The PDK used here is ASAP7 with modified .lib files: the timing, capacitance and power values were changed, while the .lef, .gds and wire RC files are unchanged. All results below are for the modified .lib, and differ from what the original PDK gives.

**src/rtl/req_ack_if.sv**
```systemverilog
// Command-in / request-out handshake bundle for req_ack_initiator.
// The initiator drives through the master modport; the environment uses slave.
interface req_ack_if #(
  parameter int DW    = 8,
  parameter int DEPTH = 4
);
  localparam int CW = $clog2(DEPTH + 1);

  logic          cmd_valid;
  logic [DW-1:0] cmd_data;
  logic          cmd_ready;
  logic          req;
  logic [DW-1:0] req_data;
  logic          ack;
  logic          done;
  logic          timeout;
  logic          spurious_ack;
  logic          busy;
  logic [CW-1:0] pending_cnt;

  modport master (
    input  cmd_valid, cmd_data, ack,
    output cmd_ready, req, req_data, done, timeout, spurious_ack, busy, pending_cnt
  );

  modport slave (
    output cmd_valid, cmd_data, ack,
    input  cmd_ready, req, req_data, done, timeout, spurious_ack, busy, pending_cnt
  );
endinterface

```
**src/rtl/req_ack_initiator.sv**
```systemverilog
// Command FIFO feeding a one-outstanding req/ack initiator with a bounded ack window.
// Define REQ_ACK_RETRY_EN to reissue an unacknowledged request up to two more times.
module req_ack_initiator #(
  parameter int DW      = 8,
  parameter int DEPTH   = 4,
  parameter int MAX_LAT = 5
) (
  input logic       clk,
  input logic       rst_n,
  req_ack_if.master bus
);
  localparam int AW = $clog2(DEPTH);
  localparam int CW = $clog2(DEPTH + 1);
  localparam int LW = $clog2(MAX_LAT + 1);
  localparam logic [CW-1:0] FULL_CNT = CW'(DEPTH);
  localparam logic [LW-1:0] LAT_MAX  = LW'(MAX_LAT);

  typedef enum logic [1:0] {
    ST_IDLE = 2'd0,
    ST_REQ  = 2'd1,
    ST_WAIT = 2'd2
  } state_t;

  state_t        r_state, w_state_nxt;
  logic [DW-1:0] r_mem [DEPTH];
  logic [AW-1:0] r_wr_ptr, r_rd_ptr;
  logic [CW-1:0] r_count, w_count_nxt;
  logic          r_cmd_ready;
  logic [LW-1:0] r_lat;
  logic [DW-1:0] r_req_data;
  logic          r_done, r_timeout, r_spurious;

  logic w_push, w_pop, w_empty, w_finish;
  logic w_done_set, w_timeout_set, w_spurious_set;

`ifdef REQ_ACK_RETRY_EN
  localparam logic [1:0] MAX_RETRY = 2'd2;
  logic [1:0] r_retry;
  logic       w_reissue;
`endif

  assign w_push  = bus.cmd_valid && r_cmd_ready;
  assign w_empty = (r_count == '0);

  // NOTE: every signal assigned in this block gets a default first, so no path can infer a latch.
  always_comb begin
    w_state_nxt    = r_state;
    w_pop          = 1'b0;
    w_finish       = 1'b0;
    w_done_set     = 1'b0;
    w_timeout_set  = 1'b0;
    w_spurious_set = 1'b0;
`ifdef REQ_ACK_RETRY_EN
    w_reissue      = 1'b0;
`endif

    unique case (r_state)
      ST_IDLE: begin
        w_spurious_set = bus.ack;
        if (!w_empty) begin
          w_state_nxt = ST_REQ;
          w_pop       = 1'b1;
        end
      end
      ST_REQ: begin
        // Zero-latency ack is outside the window.
        w_spurious_set = bus.ack;
        w_state_nxt    = ST_WAIT;
      end
      ST_WAIT: begin
        if (bus.ack) begin
          w_done_set = 1'b1;
          w_finish   = 1'b1;
        end else if (r_lat == LAT_MAX) begin
`ifdef REQ_ACK_RETRY_EN
          if (r_retry < MAX_RETRY) begin
            w_reissue   = 1'b1;
            w_state_nxt = ST_REQ;
          end else begin
            w_timeout_set = 1'b1;
            w_finish      = 1'b1;
          end
`else
          w_timeout_set = 1'b1;
          w_finish      = 1'b1;
`endif
        end
      end
      default: w_state_nxt = ST_IDLE;
    endcase

    // Closing a transaction chains straight into the next queued command.
    if (w_finish) begin
      if (!w_empty) begin
        w_state_nxt = ST_REQ;
        w_pop       = 1'b1;
      end else begin
        w_state_nxt = ST_IDLE;
      end
    end
  end

  always_comb begin
    w_count_nxt = r_count;
    unique case ({w_push, w_pop})
      2'b10:   w_count_nxt = r_count + CW'(1);
      2'b01:   w_count_nxt = r_count - CW'(1);
      default: w_count_nxt = r_count;
    endcase
  end

  // NOTE: state uses non-blocking assignments so every register samples pre-edge values.
  always_ff @(posedge clk or negedge rst_n) begin
    if (!rst_n) begin
      r_state     <= ST_IDLE;
      r_wr_ptr    <= '0;
      r_rd_ptr    <= '0;
      r_count     <= '0;
      r_cmd_ready <= 1'b0;
      r_lat       <= '0;
      r_req_data  <= '0;
      r_done      <= 1'b0;
      r_timeout   <= 1'b0;
      r_spurious  <= 1'b0;
    end else begin
      r_state     <= w_state_nxt;
      r_count     <= w_count_nxt;
      r_cmd_ready <= (w_count_nxt != FULL_CNT);
      r_done      <= w_done_set;
      r_timeout   <= w_timeout_set;
      r_spurious  <= w_spurious_set;
      if (w_push) r_wr_ptr <= r_wr_ptr + AW'(1);
      if (w_pop) begin
        r_rd_ptr   <= r_rd_ptr + AW'(1);
        r_req_data <= r_mem[r_rd_ptr];
      end
      if (r_state == ST_REQ)       r_lat <= LW'(1);
      else if (r_state == ST_WAIT) r_lat <= r_lat + LW'(1);
    end
  end

  // NOTE: FIFO storage has no reset; pointers and count alone define which entries are valid.
  always_ff @(posedge clk) begin
    if (w_push) r_mem[r_wr_ptr] <= bus.cmd_data;
  end

`ifdef REQ_ACK_RETRY_EN
  always_ff @(posedge clk or negedge rst_n) begin
    if (!rst_n)         r_retry <= '0;
    else if (w_pop)     r_retry <= '0;
    else if (w_reissue) r_retry <= r_retry + 2'd1;
  end
`endif

  assign bus.cmd_ready    = r_cmd_ready;
  assign bus.req          = (r_state == ST_REQ);
  assign bus.req_data     = r_req_data;
  assign bus.done         = r_done;
  assign bus.timeout      = r_timeout;
  assign bus.spurious_ack = r_spurious;
  assign bus.busy         = (r_state != ST_IDLE);
  assign bus.pending_cnt  = r_count;
endmodule

```
**src/flat_wrapper.sv**
```systemverilog
// flat-port wrapper written by rule: the top's interface ports become plain ports
module req_ack_initiator_flat 
#(
  parameter int DW      = 8,
  parameter int DEPTH   = 4,
  parameter int MAX_LAT = 5
)
  (clk, rst_n, bus_cmd_valid, bus_cmd_data, bus_ack, bus_cmd_ready, bus_req, bus_req_data, bus_done, bus_timeout, bus_spurious_ack, bus_busy, bus_pending_cnt);
  req_ack_if #(.DW(DW), .DEPTH(DEPTH)) bus_i ();
  input logic clk;
  input logic rst_n;
  input wire logic [$bits(bus_i.cmd_valid)-1:0] bus_cmd_valid;
  input wire logic [$bits(bus_i.cmd_data)-1:0] bus_cmd_data;
  input wire logic [$bits(bus_i.ack)-1:0] bus_ack;
  output wire logic [$bits(bus_i.cmd_ready)-1:0] bus_cmd_ready;
  output wire logic [$bits(bus_i.req)-1:0] bus_req;
  output wire logic [$bits(bus_i.req_data)-1:0] bus_req_data;
  output wire logic [$bits(bus_i.done)-1:0] bus_done;
  output wire logic [$bits(bus_i.timeout)-1:0] bus_timeout;
  output wire logic [$bits(bus_i.spurious_ack)-1:0] bus_spurious_ack;
  output wire logic [$bits(bus_i.busy)-1:0] bus_busy;
  output wire logic [$bits(bus_i.pending_cnt)-1:0] bus_pending_cnt;
  assign bus_i.cmd_valid = bus_cmd_valid;
  assign bus_i.cmd_data = bus_cmd_data;
  assign bus_i.ack = bus_ack;
  assign bus_cmd_ready = bus_i.cmd_ready;
  assign bus_req = bus_i.req;
  assign bus_req_data = bus_i.req_data;
  assign bus_done = bus_i.done;
  assign bus_timeout = bus_i.timeout;
  assign bus_spurious_ack = bus_i.spurious_ack;
  assign bus_busy = bus_i.busy;
  assign bus_pending_cnt = bus_i.pending_cnt;
  req_ack_initiator #(.DW(DW), .DEPTH(DEPTH), .MAX_LAT(MAX_LAT)) u_core (.clk(clk), .rst_n(rst_n), .bus(bus_i));
endmodule
```
**config.mk**
```make
export PLATFORM = asap7
export DESIGN_NAME = req_ack_initiator_flat
export DESIGN_NICKNAME = d
export VERILOG_FILES = /design/src/rtl/req_ack_if.sv /design/src/rtl/req_ack_initiator.sv /design/src/flat_wrapper.sv
export SDC_FILE = /design/constraint.sdc
export NUM_CORES = 1
export LEC_CHECK = 0
export BUFFER_PORTS_ARGS = -buffer_cell BUFx2_ASAP7_75t_R
export CAP_MARGIN = 15
export CORE_MARGIN = 1
export CORE_UTILIZATION = 50
export CORNER = WC
export CTS_CLUSTER_SIZE = 40
export DETAILED_ROUTE_END_ITERATION = 16
export PLACE_DENSITY_LB_ADDON = 0.3
export SYNTH_ARGS = -nofsm -noshare
export SYNTH_HDL_FRONTEND = slang
export SYNTH_SLANG_ARGS = --single-unit
export WC_NLDM_LIB_FILES = /design/modified/asap7sc7p5t_AO_RVT_SS_nldm_211120.lib /design/modified/asap7sc7p5t_INVBUF_RVT_SS_nldm_220122.lib /design/modified/asap7sc7p5t_OA_RVT_SS_nldm_211120.lib /design/modified/asap7sc7p5t_SIMPLE_RVT_SS_nldm_211120.lib /design/modified/asap7sc7p5t_SEQ_RVT_SS_nldm_220123.lib
```
**constraint.sdc**
```tcl
# times in ps, capacitances in fF
create_clock -name clk -period 1060 [get_ports clk]
set_input_delay 212 -clock clk [delete_from_list [all_inputs] [get_ports clk]]
set_output_delay 212 -clock clk [all_outputs]
set_load 1 [all_outputs]
```
**asap7_excerpts/config.mk**
```make
# Excerpt of asap7/config.mk
# The design's config.mk overrides what is set with ?=.
export DONT_USE_CELLS          = *x1p*_ASAP7* *xp*_ASAP7*
export DONT_USE_CELLS          += SDF* ICG*
export IO_PLACER_H             ?= M4
export IO_PLACER_V             ?= M5
export MIN_ROUTING_LAYER       ?= M2
export MIN_CLK_ROUTING_LAYER   ?= M4
export MAX_ROUTING_LAYER       ?= M7
```
**asap7_excerpts/tech.lef**
```lef
# Excerpt of asap7/lef/asap7_tech_1x_201209.lef
LAYER M2
  TYPE ROUTING ;
  DIRECTION HORIZONTAL ;
  WIDTH 0.018 ;
  PITCH 0.045 0.036 ;
END M2
LAYER M3
  TYPE ROUTING ;
  DIRECTION VERTICAL ;
  PITCH 0.036 ;
  WIDTH 0.018 ;
END M3
LAYER M4
  TYPE ROUTING ;
  DIRECTION HORIZONTAL ;
  PITCH 0.048 ;
  WIDTH 0.024 ;
END M4
LAYER M5
  TYPE ROUTING ;
  DIRECTION VERTICAL ;
  PITCH 0.048 ;
  WIDTH 0.024 ;
END M5
LAYER M6
  TYPE ROUTING ;
  DIRECTION HORIZONTAL ;
  PITCH 0.064 ;
  WIDTH 0.032 ;
END M6
LAYER M7
  TYPE ROUTING ;
  DIRECTION VERTICAL ;
  PITCH 0.064 ;
  WIDTH 0.032 ;
  TYPE ROUTING ;
  DIRECTION VERTICAL ;
END M7
# Excerpt of asap7/lef/asap7sc7p5t_28_R_1x_220121a.lef
SITE asap7sc7p5t
  CLASS CORE ;
  SIZE 0.054 BY 0.270 ;
END asap7sc7p5t
```
**asap7_excerpts/setRC.tcl**
```tcl
# Excerpt of asap7/setRC.tcl
# kohm/um and fF/um, for estimates until the routed wires are extracted.
set_layer_rc -layer M2 -resistance 4.62311E-02 -capacitance 1.84542E-01
set_layer_rc -layer M3 -resistance 3.63251E-02 -capacitance 1.53955E-01
set_layer_rc -layer M4 -resistance 2.03083E-02 -capacitance 1.89434E-01
set_layer_rc -layer M5 -resistance 1.93005E-02 -capacitance 1.71593E-01
set_layer_rc -layer M6 -resistance 1.18619E-02 -capacitance 1.76146E-01
set_layer_rc -layer M7 -resistance 1.25311E-02 -capacitance 1.47030E-01
set_wire_rc -signal -resistance 3.23151E-02 -capacitance 1.73323E-01
set_wire_rc -clock -resistance 5.13971E-02 -capacitance 1.44549E-01
```
**asap7_excerpts/modified/cells.lib**
```liberty
/* modified .lib (not the original values) */
/* An excerpt, not the whole library; the values are the modified ones that the flow read. It holds,
   for a selection of cell families, the type with the most total area after synthesis (run 1). It
   also covers part of the worst setup path after synthesis (run 1). Delay tables are given for some
   arcs of that path, cut to the rows and columns near its slews and loads. Where several tables fit
   an arc's edges, the slowest sets its delay; tables that set no delay on this path are left out.
   Further tables are examples, with their first few index points only. All files have the units and
   conditions of the first. Everything else is left out. */
/* /design/modified/asap7sc7p5t_AO_RVT_SS_nldm_211120.lib (modified) */
library (asap7sc7p5t_AO_RVT_SS_nldm_211120) {
  delay_model : table_lookup;
  capacitive_load_unit (1,ff);
  leakage_power_unit : "1pW";
  time_unit : "1ps";
  voltage_unit : "1V";
  input_threshold_pct_fall : 50;
  input_threshold_pct_rise : 50;
  nom_voltage : 0.63;
  output_threshold_pct_fall : 50;
  output_threshold_pct_rise : 50;
  slew_lower_threshold_pct_fall : 10;
  slew_lower_threshold_pct_rise : 10;
  slew_upper_threshold_pct_fall : 90;
  slew_upper_threshold_pct_rise : 90;
  lu_table_template (delay_template_7x7_x1) {
    variable_1 : input_net_transition;
    variable_2 : total_output_net_capacitance;
  }
  cell (AO21x1_ASAP7_75t_R) {
    area : 0.08748;
    leakage_power () {
      value : 4244.22;
    }
    pin (Y) {
      direction : output;
      function : "(A1 * A2) + (B)";
      timing () {
        related_pin : "A1";
        timing_sense : positive_unate;
        timing_type : combinational;
        cell_rise (delay_template_7x7_x1) {
          index_1 ("5, 10, 20");
          index_2 ("0.72, 1.44, 2.88");
          values ( \
            "26.0022, 31.5353, 41.7294", \
            "27.3328, 32.8692, 43.0619", \
            "29.9064, 35.4067, 45.6027" \
          );
        }
      }
    }
    pin (A1) {
      direction : input;
      capacitance : 0.344719;
    }
    pin (A2) {
      direction : input;
      capacitance : 0.353929;
    }
    pin (B) {
      direction : input;
      capacitance : 0.354524;
    }
  }
}
/* /design/modified/asap7sc7p5t_INVBUF_RVT_SS_nldm_220122.lib (modified) */
library (asap7sc7p5t_INVBUF_RVT_SS_nldm_211120) {
  lu_table_template (delay_template_7x7_x1) {
    variable_1 : input_net_transition;
    variable_2 : total_output_net_capacitance;
  }
  cell (BUFx2_ASAP7_75t_R) {
    area : 0.0729;
    leakage_power () {
      value : 3734.08;
    }
    pin (Y) {
      direction : output;
      function : "A";
    }
    pin (A) {
      direction : input;
      capacitance : 0.43559;
    }
  }
  cell (BUFx6f_ASAP7_75t_R) {
    area : 0.1458;
    pin (Y) {
      direction : output;
      function : "A";
      timing () {
        related_pin : "A";
        timing_sense : positive_unate;
        timing_type : combinational;
        cell_fall (delay_template_7x7_x1) {
          index_1 ("10, 20, 40, 80");
          index_2 ("2.88, 5.76");
          values ( \
            "29.8836, 33.7989", \
            "33.9937, 37.9871", \
            "42.1128, 46.1335", \
            "54.0684, 58.3915" \
          );
        }
      }
    }
    pin (A) {
      direction : input;
      capacitance : 0.962546;
    }
  }
  cell (INVx1_ASAP7_75t_R) {
    area : 0.04374;
    leakage_power () {
      value : 1456.75;
    }
    pin (Y) {
      direction : output;
      function : "!A";
      timing () {
        related_pin : "A";
        timing_sense : negative_unate;
        timing_type : combinational;
        cell_rise (delay_template_7x7_x1) {
          index_1 ("5, 10, 20");
          index_2 ("0.72, 1.44, 2.88");
          values ( \
            "14.0098, 20.6189, 33.669", \
            "16.5048, 23.1594, 36.2245", \
            "21.4461, 28.2406, 41.335" \
          );
        }
      }
    }
    pin (A) {
      direction : input;
      capacitance : 0.376198;
    }
  }
}
/* /design/modified/asap7sc7p5t_OA_RVT_SS_nldm_211120.lib (modified) */
library (asap7sc7p5t_OA_RVT_SS_nldm_211120) {
  lu_table_template (delay_template_7x7_x1) {
    variable_1 : input_net_transition;
    variable_2 : total_output_net_capacitance;
  }
  power_lut_template (power_template_7x7_x1) {
    variable_1 : input_transition_time;
    variable_2 : total_output_net_capacitance;
  }
  cell (OA211x2_ASAP7_75t_R) {
    area : 0.11664;
    pin (Y) {
      direction : output;
      function : "(A1 * B * C) + (A2 * B * C)";
      timing () {
        related_pin : "B";
        timing_sense : positive_unate;
        timing_type : combinational;
        when : "(A1 * A2 * C)";
        cell_fall (delay_template_7x7_x1) {
          index_1 ("20, 40");
          index_2 ("1.44, 2.88");
          values ( \
            "60.4501, 66.9839", \
            "67.8257, 74.3551" \
          );
        }
      }
    }
    pin (A1) {
      direction : input;
      capacitance : 0.452518;
    }
    pin (A2) {
      direction : input;
      capacitance : 0.481403;
    }
    pin (B) {
      direction : input;
      capacitance : 0.364942;
    }
    pin (C) {
      direction : input;
      capacitance : 0.375156;
    }
  }
  cell (OA21x2_ASAP7_75t_R) {
    area : 0.10206;
    leakage_power () {
      value : 3843.35;
    }
    pin (Y) {
      direction : output;
      function : "(A1 * B) + (A2 * B)";
      internal_power () {
        related_pin : "B";
        when : "(!A1 * A2)";
        rise_power (power_template_7x7_x1) {
          index_1 ("5, 10");
          index_2 ("1.44, 2.88, 5.76");
          values ( \
            "0.224376, 0.234233, 0.243416", \
            "0.221237, 0.230746, 0.240088" \
          );
        }
      }
    }
    pin (A1) {
      direction : input;
      capacitance : 0.513005;
    }
    pin (A2) {
      direction : input;
      capacitance : 0.542924;
    }
    pin (B) {
      direction : input;
      capacitance : 0.531608;
    }
  }
}
/* /design/modified/asap7sc7p5t_SIMPLE_RVT_SS_nldm_211120.lib (modified) */
library (asap7sc7p5t_SIMPLE_RVT_SS_nldm_211120) {
  lu_table_template (delay_template_7x7_x1) {
    variable_1 : input_net_transition;
    variable_2 : total_output_net_capacitance;
  }
  power_lut_template (power_template_7x7_x1) {
    variable_1 : input_transition_time;
    variable_2 : total_output_net_capacitance;
  }
  cell (AND2x2_ASAP7_75t_R) {
    area : 0.08748;
    leakage_power () {
      value : 5171.87;
    }
    pin (Y) {
      direction : output;
      function : "(A * B)";
      timing () {
        related_pin : "A";
        timing_sense : positive_unate;
        timing_type : combinational;
        cell_rise (delay_template_7x7_x1) {
          index_1 ("5, 10, 20");
          index_2 ("1.44, 2.88, 5.76");
          values ( \
            "27.1983, 32.6519, 42.2573", \
            "28.5689, 34.0198, 43.6319", \
            "31.0868, 36.5207, 46.1298" \
          );
        }
      }
    }
    pin (A) {
      direction : input;
      capacitance : 0.389322;
    }
    pin (B) {
      direction : input;
      capacitance : 0.426638;
    }
  }
  cell (FAx1_ASAP7_75t_R) {
    area : 0.20412;
    leakage_power () {
      value : 4196.14;
    }
    pin (CON) {
      direction : output;
      function : "(!A * !B) + (!A * !CI) + (!B * !CI)";
      timing () {
        related_pin : "CI";
        timing_sense : negative_unate;
        timing_type : combinational;
        when : "(!A * B)";
        cell_rise (delay_template_7x7_x1) {
          index_1 ("10, 20");
          index_2 ("1.44, 2.88");
          values ( \
            "44.2624, 65.4243", \
            "47.3517, 68.6198" \
          );
        }
      }
    }
    pin (SN) {
      direction : output;
      function : "(A * B * !CI) + (A * !B * CI) + (!A * B * CI) + (!A * !B * !CI)";
    }
    pin (A) {
      direction : input;
      capacitance : 1.24425;
    }
    pin (B) {
      direction : input;
      capacitance : 1.36143;
    }
    pin (CI) {
      direction : input;
      capacitance : 1.03311;
    }
  }
  cell (NAND2x1_ASAP7_75t_R) {
    area : 0.08748;
    leakage_power () {
      value : 2131.59;
    }
    pin (Y) {
      direction : output;
      function : "(!A) + (!B)";
      timing () {
        related_pin : "A";
        timing_sense : negative_unate;
        timing_type : combinational;
        cell_rise (delay_template_7x7_x1) {
          index_1 ("5, 10");
          index_2 ("0.72, 1.44");
          values ( \
            "22.0405, 29.0292", \
            "24.4614, 31.5102" \
          );
        }
      }
      internal_power () {
        related_pin : "B";
        rise_power (power_template_7x7_x1) {
          index_1 ("5, 10, 20");
          index_2 ("0.72, 1.44, 2.88");
          values ( \
            "0.173414, 0.178838, 0.182784", \
            "0.166292, 0.173084, 0.177788", \
            "0.160761, 0.164425, 0.171283" \
          );
        }
      }
    }
    pin (A) {
      direction : input;
      capacitance : 0.767666;
    }
    pin (B) {
      direction : input;
      capacitance : 0.767289;
    }
  }
  cell (NOR2x1_ASAP7_75t_R) {
    area : 0.08748;
    leakage_power () {
      value : 1744.76;
    }
    pin (Y) {
      direction : output;
      function : "(!A * !B)";
      timing () {
        related_pin : "B";
        timing_sense : negative_unate;
        timing_type : combinational;
        cell_fall (delay_template_7x7_x1) {
          index_1 ("5, 10, 20");
          index_2 ("0.72, 1.44");
          values ( \
            "11.3147, 15.4538", \
            "13.1652, 17.3089", \
            "17.1598, 21.4019" \
          );
        }
      }
    }
    pin (A) {
      direction : input;
      capacitance : 0.705154;
    }
    pin (B) {
      direction : input;
      capacitance : 0.716741;
    }
  }
  cell (OR3x1_ASAP7_75t_R) {
    area : 0.08748;
    leakage_power () {
      value : 2800.05;
    }
    pin (Y) {
      direction : output;
      function : "(A) + (B) + (C)";
      timing () {
        related_pin : "B";
        timing_sense : positive_unate;
        timing_type : combinational;
        cell_fall (delay_template_7x7_x1) {
          index_1 ("10, 20, 40");
          index_2 ("0.72, 1.44, 2.88");
          values ( \
            "38.2955, 43.1482, 51.0888", \
            "40.1451, 45.0027, 52.9477", \
            "43.9752, 48.8456, 56.7568" \
          );
        }
      }
    }
    pin (A) {
      direction : input;
      capacitance : 0.378934;
    }
    pin (B) {
      direction : input;
      capacitance : 0.352523;
    }
    pin (C) {
      direction : input;
      capacitance : 0.352883;
    }
  }
  cell (TIEHIx1_ASAP7_75t_R) {
    area : 0.04374;
    leakage_power () {
      value : 1.97491;
    }
    pin (H) {
      direction : output;
      function : "1";
    }
  }
  cell (XNOR2x2_ASAP7_75t_R) {
    area : 0.16038;
    leakage_power () {
      value : 5444.73;
    }
    pin (Y) {
      direction : output;
      function : "(A * B) + (!A * !B)";
      timing () {
        related_pin : "A";
        timing_sense : negative_unate;
        timing_type : combinational;
        when : "!B";
        cell_fall (delay_template_7x7_x1) {
          index_1 ("80, 160");
          index_2 ("1.44, 2.88");
          values ( \
            "87.9599, 94.895", \
            "103.988, 110.859" \
          );
        }
      }
    }
    pin (A) {
      direction : input;
      capacitance : 0.658599;
    }
    pin (B) {
      direction : input;
      capacitance : 0.626917;
    }
  }
}
/* /design/modified/asap7sc7p5t_SEQ_RVT_SS_nldm_220123.lib (modified) */
library (asap7sc7p5t_SEQ_RVT_SS_nldm_220123) {
  lu_table_template (delay_template_7x7) {
    variable_1 : input_net_transition;
    variable_2 : total_output_net_capacitance;
  }
  power_lut_template (passive_power_template_7x1) {
    variable_1 : input_transition_time;
  }
  cell (DFFHQNx1_ASAP7_75t_R) {
    area : 0.2916;
    leakage_power () {
      value : 5603.87;
    }
    pin (QN) {
      direction : output;
      function : "IQN";
      timing () {
        related_pin : "CLK";
        timing_sense : non_unate;
        timing_type : rising_edge;
        cell_rise (delay_template_7x7) {
          index_1 ("5, 10, 20");
          index_2 ("0.72, 1.44");
          values ( \
            "79.9165, 88.7803", \
            "82.0126, 90.8703", \
            "86.2816, 95.1337" \
          );
        }
      }
    }
    pin (CLK) {
      direction : input;
      capacitance : 0.375176;
      internal_power () {
        when : "(!D * !QN)";
        fall_power (passive_power_template_7x1) {
          index_1 ("5, 10, 20");
          values ( \
            "0.636336, 0.633371, 0.627594" \
          );
        }
      }
    }
    pin (D) {
      direction : input;
      capacitance : 0.44077;
    }
    ff (IQN,IQNN) {
      clocked_on : "CLK";
      next_state : "!D";
    }
  }
}
```
Results with the modified .lib:
; ---- Cells and area after synthesis (run 1), for the excerpt's cell types
[synth_cells_by_type]
columns = lib_cell, n, area_um2
row1 = DFFHQNx1, 32, 9.331
row2 = NAND2x1, 40, 3.499
row3 = OA21x2, 25, 2.552
row4 = OA211x2, 17, 1.983
row5 = AO21x1, 20, 1.750
row6 = INVx1, 39, 1.706
row7 = BUFx2, 20, 1.458
row8 = AND2x2, 12, 1.050
row9 = NOR2x1, 11, 0.962
row10 = XNOR2x2, 6, 0.962
row11 = OR3x1, 10, 0.875
row12 = BUFx6f, 2, 0.292
row13 = FAx1, 1, 0.204
row14 = TIEHIx1, 1, 0.044
row15 = types not in the excerpt (12), 56, 12.451
row16 = all cells, 292, 39.118

; ---- Worst setup path after synthesis (run 1), arc by arc
; OpenSTA, ideal clock, no wires.
[synth_launch]
path_type = input-to-reg
port_arrival_ps = 212.0
[synth_path_arcs]
columns = lib_cell, arc, edge_in_out, input_transition_ps, fanout, output_load_fF, arc_delay_ps
row1 = NOR2x1, B -> Y, rise -> fall, 0.0, 1, 0.46, 8.0
row2 = OA31x2, B1 -> Y, fall -> fall, 29.6, 4, 2.05, 54.5
row3 = OR3x1, B -> Y, fall -> fall, 24.8, 1, 0.51, 39.6
row4 = BUFx3, A -> Y, fall -> fall, 14.8, 4, 2.75, 36.9
row5 = FAx1, CI -> CON, fall -> rise, 19.9, 3, 1.93, 54.5
row6 = XNOR2x2, A -> Y, rise -> fall, 106.0, 2, 0.77, 90.0
row7 = OR5x1, E -> Y, fall -> fall, 20.8, 1, 0.36, 61.9
row8 = OA211x2, B -> Y, fall -> fall, 20.0, 1, 0.96, 58.3
row9 = BUFx6f, A -> Y, fall -> fall, 23.2, 1, 0.44, 31.9
[synth_path_end]
arrival_ps = 647.6
required_time_ps = 1047.3
path_slack_ps = 399.7

Results with the modified .lib:
==> results of run 1 <==
-- through the flow --
step | area [µm²] | util [%] | hold WS, ps | power (W) | std cells
2_1_floorplan | 40.12 | - | 85.74 | 0.0002790 | 315
3_3_place_gp | 41.76 | 54.91 | 89.24 | 0.0002818 | 379
3_5_place_dp | 41.76 | 54.91 | 90.18 | 0.0002836 | 379
4_1_cts | 42.73 | 56.19 | 86.75 | 0.0003094 | 387
5_1_grt | 42.73 | 56.19 | 89.78 | 0.0003195 | 387
6_report | 42.73 | 56.19 | 84.56 | 0.0003080 | 387
-- how the worst max path moves through the flow --
stage                                             start                              to  slack (ps)
after global routing      u_core.r_state[1]$_DFFE_PN0P_                         bus_req         387
after CTS                 u_core.r_state[1]$_DFFE_PN0P_                         bus_req         407
final                     u_core.r_state[1]$_DFFE_PN0P_                         bus_req         407
after detailed placement                        bus_ack  u_core.bus.cmd_ready$_DFF_PN0_         381
after floorplan                                 bus_ack  u_core.bus.cmd_ready$_DFF_PN0_         400
after global placement                          bus_ack  u_core.bus.cmd_ready$_DFF_PN0_         396
-- cell usage after synthesis --
cell type and number:
INVx1 39, OR3x1 10, AOI21x1 8, INVx2 2
OA21x2 25, BUFx2 20, AND4x1 1, OAI21x1 3
AO21x1 20, OA22x2 1, AO32x1 2, OA211x2 17
NAND2x1 40, DFFASRHQNx1 24, AND3x1 4, TIEHIx1 1
AND2x2 12, NOR2x1 11, OR2x2 2, BUFx6f 2
FAx1 1, OA31x2 1, OR5x1 1, DFFHQNx1 32
BUFx3 7, XNOR2x2 6
-- sequential cells by signal, indices dropped and copies added (netlist names), 2 cells and up --
register and count:
u_core.r_state 2, u_core.r_lat 3, u_core.r_rd_ptr 2, u_core.r_mem 32
u_core.bus.req_data 8, u_core.r_wr_ptr 2, u_core.bus.pending_cnt 3
-- report_power, final --
part           internal, W  switching [W]   total, W
logic            0.0000907      0.0000458   0.000137
registers         0.000126      0.0000174   0.000143
clock network    0.0000142      0.0000136  0.0000278
total             0.000230      0.0000767   0.000308
-- routing by layer --
layer	up-vias	GRT usage, %
M1	957	-
M2	1279	14.90
M3	101	12.40
M4	22	1.438
M5	0	2.813
M6	0	0
M7	-	0
-- cell type report --
cell class                 instances  area (µm²)
fill                             417       33.32
sequential                        56       18.43
multi-input combinational        165       16.46
timing repair buffer              29       2.129
tap                               64       1.866
inverter                          41       1.823
tie                               24       1.050
clock buffer                       6      0.8019
clock inverter                     2      0.1750
-- kinds of logic (layout without fill, tap and decap cells) --
kind of cell	after synthesis	count (layout)	share of synthesized area, %
AOI/OAI and AO/OA	77	77	20.87
other	1	24	0.1118
and+or+nand+nor	81	81	18.23
DFF	56	56	47.11
xor gates and xnor gates	6	6	2.460
buffers and inverters	70	78	10.70
adders and majority gates	1	1	0.5218
-- worst max-delay path, stage by stage, from the launching register on --
cell,delay (ps)
DFFASRHQNx1,156
INVx1,84
NOR2x1,50
BUFx2,50
==> impl_metrics.ini, run 1 <==
[clocking]
cts_sinks = 56
clk_latency_ps = 101
numCtsBuffers = 5
root_buffer = BUFx2
path_clk_slew_ps = 78
cts_tree = done
htreeDepth = 2
cts_setup_buffers = 0
cts_hold_buf = 0
clockBufferDepth = 2
cts_resized = 0

[routing]
firstDrtPassIters = 4
drc = 0
dr.max_layer_used = M5
m2_length_um = 243
totalWireLength_um = 579
postRouteAntennaNets = 0
drt_iter0_drc = 55
wire_per_inst_um = 1.496
m3_length_um = 273
via_per_inst = 6.096
vias = 2359
wl_m4_um = 36

[global_routing]
grt_pass1_wl_mm = 1.006
first_global_vias = 2255
grt_max_degree = 26
gr-usage-all-layers_pct = 6.425
grt_overflow = 0

[timing]
setup_viol = 0
min_period_over_period_pct = 61.56
fin_tns_setup_ps = 0
fin_ws_ps = 407.5
relSlewSlack_pct = 33.63
tightest_slew_ps = 212.4
finalHoldViolations = 0
fin_crit_ps = 652.5
max_freq_mhz = 1532
rsz0062_at_grt = false
clock-skew-final_ps = 10.86
final-max-slew-violation-count = 0

[pwr]
power_density_nw_per_um2 = 7206
leakage_nw = 760.3
irDropWorstVdd_uv = 1584

[synthesis]
yosys_warnings = 1
ys_types = 26
ys_seq_elements = 56
syn_avg_cell_area_um2 = 0.1340
synth_top_area_cell = DFFHQNx1
synthesis.area_um2 = 39.12
synth_top_area_share_pct = 23.85
ys_seq_area_share_pct = 47.11
synth_cells = 292
synthTopCellsByArea = DFFHQNx1 24%, DFFASRHQNx1 23%, NAND2x1 8.9%, OA21x2 6.5%, OA211x2 5.1%

[die]
io-pin-count = 29
die_w_um = 10.85
start_util_pct = 51.44
coreArea_um2 = 76.05
die_area_um2 = 117.6
row_count = 32
fp.dieH_um = 10.85

[setup_path]
reg2reg_setup_slack_ps = 470
r2r-end = u_core.bus.cmd_ready$_DFF_PN0_
worstRegToRegCells = 8
worst-setup-path-type = reg -> out
crit_arrival_ps = 441
cp.required_ps = 848
path_max_fanout = 7
crit_path_start_kind = flip-flop
rr_startpoint = u_core.bus.pending_cnt[0]$_DFF_PN0_
crit_path_end_kind = output pin

[cells_and_area]
final_common_cell = NAND2x1
drive_gt1_share_pct = 31.89
fin_nets = 335
diodes = 0
final_cell_mix = 40 x NAND2x1, 39 x INVx1, 33 x BUFx2
syn_to_final_growth_pct = 9.244

[flow_run]
maxCapViolations = 0

[placement]
port_buffers = 28
pre_cts_slack_ps = 381.3
gp_congestion = 0.5325
dpl.hpwl_um = 405.9

[outcome]
outcome = finished clean

[worst_hold_path]
min_from = u_core.bus.req_data[3]$_DFFE_PN0P_
min_path_cells = 1
hp-class = reg -> reg
min_to = u_core.bus.req_data[3]$_DFFE_PN0P_
Note: power is estimated with default switching activity, not from simulation.
==> run 2, diff against run 1 <==
--- a/config.mk
+++ b/config.mk
@@ -5,6 +5,7 @@
 export SDC_FILE = /design/constraint.sdc
 export NUM_CORES = 1
 export LEC_CHECK = 0
+export ABC_AREA = 1
 export BUFFER_PORTS_ARGS = -buffer_cell BUFx2_ASAP7_75t_R
 export CAP_MARGIN = 15
 export CORE_MARGIN = 1
==> constraint.sdc (replaced) <==
# times in ps, capacitances in fF
create_clock -name clk -period 590 [get_ports clk]
set_input_delay 118 -clock clk [delete_from_list [all_inputs] [get_ports clk]]
set_output_delay 118 -clock clk [all_outputs]
set_load 1 [all_outputs]
Results with the modified .lib:
==> run 2 against run 1 <==
Against the previous run: register-to-register slack got worse by 440 ps; combinational power rose by 93%; utilization fell by 1.1 points; synthesized area rose by 2.7%; sequential share of layout area rose by 0.30 points; first-iteration DRC count rose by 29%; worst setup slack got worse by 380 ps; die area rose by 2.2%; via count fell by 5.3%; routed wire length fell by 2.4%; hold slack got worse by 61 ps; non-clock buffer count rose by 6.
==> impl_metrics.ini, run 2 <==
[outcome]
outcome = finished clean

[die]
row_count = 32
coreArea_um2 = 76.98
die_w_um = 10.96
io-pin-count = 29
die_area_um2 = 120.2
fp.dieH_um = 10.96
start_util_pct = 52.20

[pwr]
intPower_w = 0.0004033
netSwitchingPower_w = 0.0001465
power_density_nw_per_um2 = 12970
leakage_nw = 753.2
clock_power_share_pct = 6.1
sequentialPowerShare_pct = 45.7
p_comb_share_pct = 48.2
power_w = 0.0005505
switching_share_pct = 26.61
irDropWorstVdd_uv = 3132

[cells_and_area]
largest_reg_flops = 32
fillCellCount = 430
diodes = 0
fin_cells = 380
fin_nets = 328
drive_gt1_share_pct = 25.32
largest-register = u_core.r_mem
final_common_cell = AO21x1
final_cell_mix = 62 x AO21x1, 39 x NOR2x1, 33 x BUFx2
syn_to_final_growth_pct = 5.625

[routing]
via_per_inst = 5.879
drt_iter0_drc = 71
firstDrtPassIters = 3
vias = 2234
wire_per_inst_um = 1.487
totalWireLength_um = 565
drc = 0
postRouteAntennaNets = 0

[placement]
gp_congestion = 0.5020
dpl.hpwl_um = 404.1
port_buffers = 28
dp.cells = 370
pre_cts_slack_ps = 27.63

[synthesis]
ys_seq_elements = 56
ys_top_cells_by_count = 62 x AO21x1, 47 x BUFx2, 39 x NOR2x1
synthMostInstantiatedCell = AO21x1
syn_avg_cell_area_um2 = 0.1339
synth_top_area_cell = DFFHQNx1
synthesis.area_um2 = 40.18
synth_ff_type = DFFHQNx1
synth_top_area_share_pct = 23.22
synth_cells = 300
ys_seq_area_share_pct = 45.86
yosys_warnings = 1
async_flop_share_pct = 42.86
ys_types = 29
synthTopCellsByArea = DFFHQNx1 23%, DFFASRHQNx1 23%, AO21x1 13%, BUFx2 8.5%, NOR2x1 8.5%

[timing]
fin_tns_setup_ps = 0
fin_ws_ps = 31.46
fin_crit_ps = 558.5
rsz0062_at_grt = false
fin_hold_ws_ps = 23.50
tightest_slew_ps = 203.5
relSlewSlack_pct = 36.41
setup_viol = 0
clock-skew-final_ps = 11.27
final-max-slew-violation-count = 0
min_period_over_period_pct = 94.67
max_freq_mhz = 1790
finalHoldViolations = 0

[setup_path]
critPathMaxStageDelay_ps = 142
path_max_fanout = 3
path_buf_inv = 3
cp_cell_sequence = INVx5 -> NOR3x1 -> AOI21x1 -> AOI211x1 -> INVx5 -> FAx1 -> BUFx3 -> OAI21x1 -> AND3x1 -> NOR2x1 -> NAND2x2
slowest_stage = DFFASRHQNx1
cp.required_ps = 655
worst-setup-path-type = reg -> reg
crit_family = flip-flops
crit_path_start_kind = flip-flop
crit_path_end_kind = flip-flop
cp_common_cell = INVx5
crit_arrival_ps = 624

[clocking]
clk_latency_ps = 99
cts_sinks = 56
clockBufferDepth = 2
numCtsBuffers = 5
root_buffer = BUFx2
path_clk_slew_ps = 82
cts_tree = done
htreeDepth = 2

[worst_hold_path]
hp-class = in -> async

[global_routing]
first_global_vias = 2107
gr-usage-all-layers_pct = 6.108
grt_max_degree = 25
grt_pass1_wl_um = 969
grt_overflow = 0

[flow_run]
maxCapViolations = 0
[run 2: cell types whose count changed after synthesis, moves of 4 or more]
cell     before  now
AO21x1       20   62
NAND2x1      40    5
NOR2x1       11   39
BUFx2        20   47
OA211x2      17    0
INVx1        39   24
OA21x2       25   13
OR3x1        10    0
BUFx3         7    1
XNOR2x2       6    0
AND3x1        4    9
NOR3x1        0    4
XOR2x2        0    4
[run 2: path summary, 6_finish.rpt]
kind	from	end	slack [ps]	cells past startpoint
max	u_core.r_state[0]$_DFFE_PN0P_	u_core.bus.cmd_ready$_DFF_PN0_	31	11
min reg2reg	u_core.r_mem[2][3]$_DFFE_PP_	u_core.r_mem[2][3]$_DFFE_PP_	113	2
max reg2reg	u_core.r_state[0]$_DFFE_PN0P_	u_core.bus.cmd_ready$_DFF_PN0_	31	11
min	rst_n	u_core.bus.req_data[5]$_DFFE_PN0P_	23	1
min in group clk	bus_ack	u_core.bus.spurious_ack$_DFF_PN0_	33	2
max in group asynchronous	rst_n	u_core.r_rd_ptr[1]$_DFFE_PN0P_	516	1
[run 2: cells by family (layout without fill, tap and decap cells)]
family                     after synthesis  count (layout)  share of synthesized area (%)
AOI/OAI and AO/OA                       84              84                          19.63
xor gates and xnor gates                 4               4                          1.597
adders and majority gates                1               1                         0.5080
buffers and inverters                   78              71                          13.28
DFF                                     56              56                          45.86
other                                    1              24                         0.1089
and+or+nand+nor                         76              76                          19.01
[run 2: worst reg2reg max path, stage delays in order, from the launching register on]
cell,delay [ps]
DFFASRHQNx1,142
INVx5,34
NOR3x1,34
AOI21x1,33
AOI211x1,48
INVx5,30
FAx1,41
BUFx3,51
OAI21x1,16
AND3x1,41
NOR2x1,26
NAND2x2,33
[run 2: metal layers]
| metal | up-vias | routed length, µm | track usage [%] |
|---|---|---|---|
| M1 | 925 | - | - |
| M2 | 1220 | 242 | 14.74 |
| M3 | 70 | 268 | 11.54 |
| M4 | 19 | 36 | 1.861 |
| M5 | 0 | 16 | 1.725 |
| M6 | 0 | 0 | 0 |
| M7 | - | 0 | 0 |
[run 2: cell type report]
type                            instances  area [µm²]  area share, %
Tap cell                               64       1.866          4.397
Multi-Input combinational cell        165       16.37          38.58
Tie cell                               24       1.050          2.473
Sequential cell                        56       18.43          43.42
Inverter                               28       1.414          3.332
Timing Repair Buffer                   35       2.712          6.390
Clock buffer                            5      0.3645         0.8588
Clock inverter                          3      0.2333         0.5496
[run 2: per-stage QoR]
stage               util [%]  instance area (µm²)
floorplan                  -                41.19
global placement       54.05                41.61
detailed placement     54.05                41.61
CTS                    54.83                42.21
global route           55.13                42.44
finish                 55.13                42.44
[run 2: power groups by stage]
stage	Clock (W)	Combinational, W	Sequential (W)
2_1_floorplan	0	0.000273	0.000256
3_3_place_gp	0	0.000258	0.000258
3_5_place_dp	0	0.000260	0.000259
4_1_cts	0.0000343	0.000261	0.000254
5_1_grt	0.0000361	0.000280	0.000255
6_report	0.0000338	0.000265	0.000252
[run 2: what timing repair did]
action | in CTS | in global routing
hold buffers | 0 | 0
setup buffers | 0 | 2
resized for setup | 0 | 0
setup endpoints to repair | 0 | 1
==> run 3, diff against run 2 <==
==> constraint.sdc (replaced) <==
# times in ps, capacitances in fF
create_clock -name clk -period 470 [get_ports clk]
set_input_delay 94 -clock clk [delete_from_list [all_inputs] [get_ports clk]]
set_output_delay 94 -clock clk [all_outputs]
set_load 1 [all_outputs]
Results with the modified .lib:
==> run 3 against run 2 <==
Against the previous run: the run now ends with negative setup slack unresolved; combinational power rose by 43%; clock skew fell by 1.5 ps; via count rose by 3.8%; utilization rose by 3.8 points; routed wire length rose by 3.4%; maximum frequency rose by 6.7%; global-route usage rose by 0.23 points; critical endpoint unchanged.
==> impl_metrics.ini, run 3 (same netlist as run 2, synthesis figures left out) <==
[outcome]
outcome = complete, but fails checks
failed_checks = negative setup slack

[setup_path]
path_buf_inv = 3
rr_startpoint = u_core.r_state[1]$_DFFE_PN0P_
crit_path_start = u_core.r_state[1]$_DFFE_PN0P_
crit_path_start_kind = flip-flop
cp_cell_sequence = BUFx6f -> BUFx6f -> NAND2x2 -> AOI211x1 -> INVx5 -> FAx1 -> AOI21x1 -> NOR2x2 -> NOR2x2 -> NAND2x2
critPathMaxStageDelay_ps = 126
crit_arrival_ps = 594
crit_family = flip-flops
cp.required_ps = 541
path_max_fanout = 4
worst-setup-path-type = reg -> reg
crit_path_end_kind = flip-flop
slowest_stage = DFFASRHQNx1

[timing]
setup_viol = 6
finalHoldViolations = 0
fin_hold_ws_ps = 11.47
clock-skew-final_ps = 9.723
final-max-slew-violation-count = 0
min_period_over_period_pct = 111.3
fin_crit_ps = 523.3
fin_ws_ps = -53.32
relSlewSlack_pct = 37.07
max_freq_mhz = 1911
rsz0062_at_grt = true
tightest_slew_ps = 201.4

[routing]
firstDrtPassIters = 3
m2_length_um = 241
totalWireLength_um = 584
wire_per_inst_um = 1.460
wl_m4_um = 51
vias = 2318
via_per_inst = 5.795
drt_iter0_drc = 59
postRouteAntennaNets = 0
m3_length_um = 273
drc = 0

[die]
io-pin-count = 29
die_w_um = 10.96
start_util_pct = 52.20
die_area_um2 = 120.2
row_count = 32
fp.dieH_um = 10.96
coreArea_um2 = 76.98

[global_routing]
busiest_layer = M2
m2_usage_pct = 14.69
grt_max_degree = 25
grt_overflow = 0
grt_use_m4_pct = 2.160
gr-usage-all-layers_pct = 6.337
grt_pass1_wl_um = 997
first_global_vias = 2164
gr-usage-m3_pct = 12.10

[placement]
dpl.hpwl_um = 400.3
port_buffers = 28
gp_congestion = 0.5219
dp.cells = 380
pre_cts_slack_ps = -49.99

[pwr]
power_density_nw_per_um2 = 16750
p_comb_share_pct = 50.0
irDropWorstVdd_uv = 3843
power_w = 0.0007593
sequentialPowerShare_pct = 41.4
clock_power_share_pct = 8.6
switching_share_pct = 25.67
intPower_w = 0.0005636
netSwitchingPower_w = 0.0001949
leakage_nw = 861.3

[clocking]
cts_tree = done
path_clk_slew_ps = 87
clk_latency_ps = 101
root_buffer = BUFx2
clockBufferDepth = 2
cts_sinks = 56
numCtsBuffers = 5
htreeDepth = 2

[flow_run]
maxCapViolations = 0

[cells_and_area]
fin_util_pct = 58.90
syn_to_final_growth_pct = 12.85
diodes = 0
final_common_cell = AO21x1
final_cell_mix = 62 x AO21x1, 39 x NOR2x1, 33 x BUFx2
largest_reg_flops = 32
drive_gt1_share_pct = 30.95
fin_cells = 400
largest-register = u_core.r_mem
fillCellCount = 429
fin_nets = 348

[worst_hold_path]
min_from = bus_cmd_data[6]
hp-class = in -> reg
run 3: layout make-up:
class                      instances  area (µm²)  share of cell area, %
sequential                        56       18.43                  40.64
inverter                          28       1.443                  3.183
tie                               24       1.050                  2.315
timing repair buffer              55       4.753                  10.48
tap                               64       1.866                  4.116
multi-input combinational        165       16.56                  36.53
clock buffer                       6      0.8019                  1.768
clock inverter                     2      0.4374                 0.9646
run 3: routing by layer:
layer | up-vias | share of wire (%)
M7 | - | 0
M6 | 0 | 0
M5 | 0 | 3.1
M4 | 16 | 8.7
M3 | 91 | 47
M2 | 1247 | 41
M1 | 964 | -
run 3: path summary, 6_finish.rpt:
path	end	slack, ps	cells past startpoint
max in group asynchronous	u_core.r_state[0]$_DFFE_PN0P_	397	2
min in group asynchronous	u_core.bus.req_data[5]$_DFFE_PN0P_	23	2
max reg2reg	u_core.bus.cmd_ready$_DFF_PN0_	-53	10
min reg2reg	u_core.r_mem[3][1]$_DFFE_PP_	113	2
max	u_core.bus.cmd_ready$_DFF_PN0_	-53	10
min	u_core.r_mem[1][6]$_DFFE_PP_	11	2
run 3: what timing repair did:
item | CTS | global route
gates resized for setup | 3 | 6
cloned | 0 | 1
pin swaps | 5 | 1
endpoints found under the setup margin | 6 | 13
hold buffers | 2 | 0
setup buffers | 8 | 1
hold endpoints to repair | 25 | 0
run 3: metrics by stage:
stage	TNS (ps)	area [µm²]
6_report	-141.5	45.34
5_1_grt	-278.3	45.34
4_1_cts	-170.1	45.02
3_5_place_dp	-58.02	42.75
3_3_place_gp	-46.95	42.75
2_1_floorplan	-157.4	41.33
run 3: power by group through the flow:
stage / combinational (W) / sequential (W) / clock, W
5_1_grt: 0.000401 / 0.000318 / 0.0000685
4_1_cts: 0.000372 / 0.000315 / 0.0000658
2_1_floorplan: 0.000344 / 0.000322 / 0
6_report: 0.000380 / 0.000315 / 0.0000650
3_3_place_gp: 0.000345 / 0.000321 / 0
3_5_place_dp: 0.000348 / 0.000321 / 0
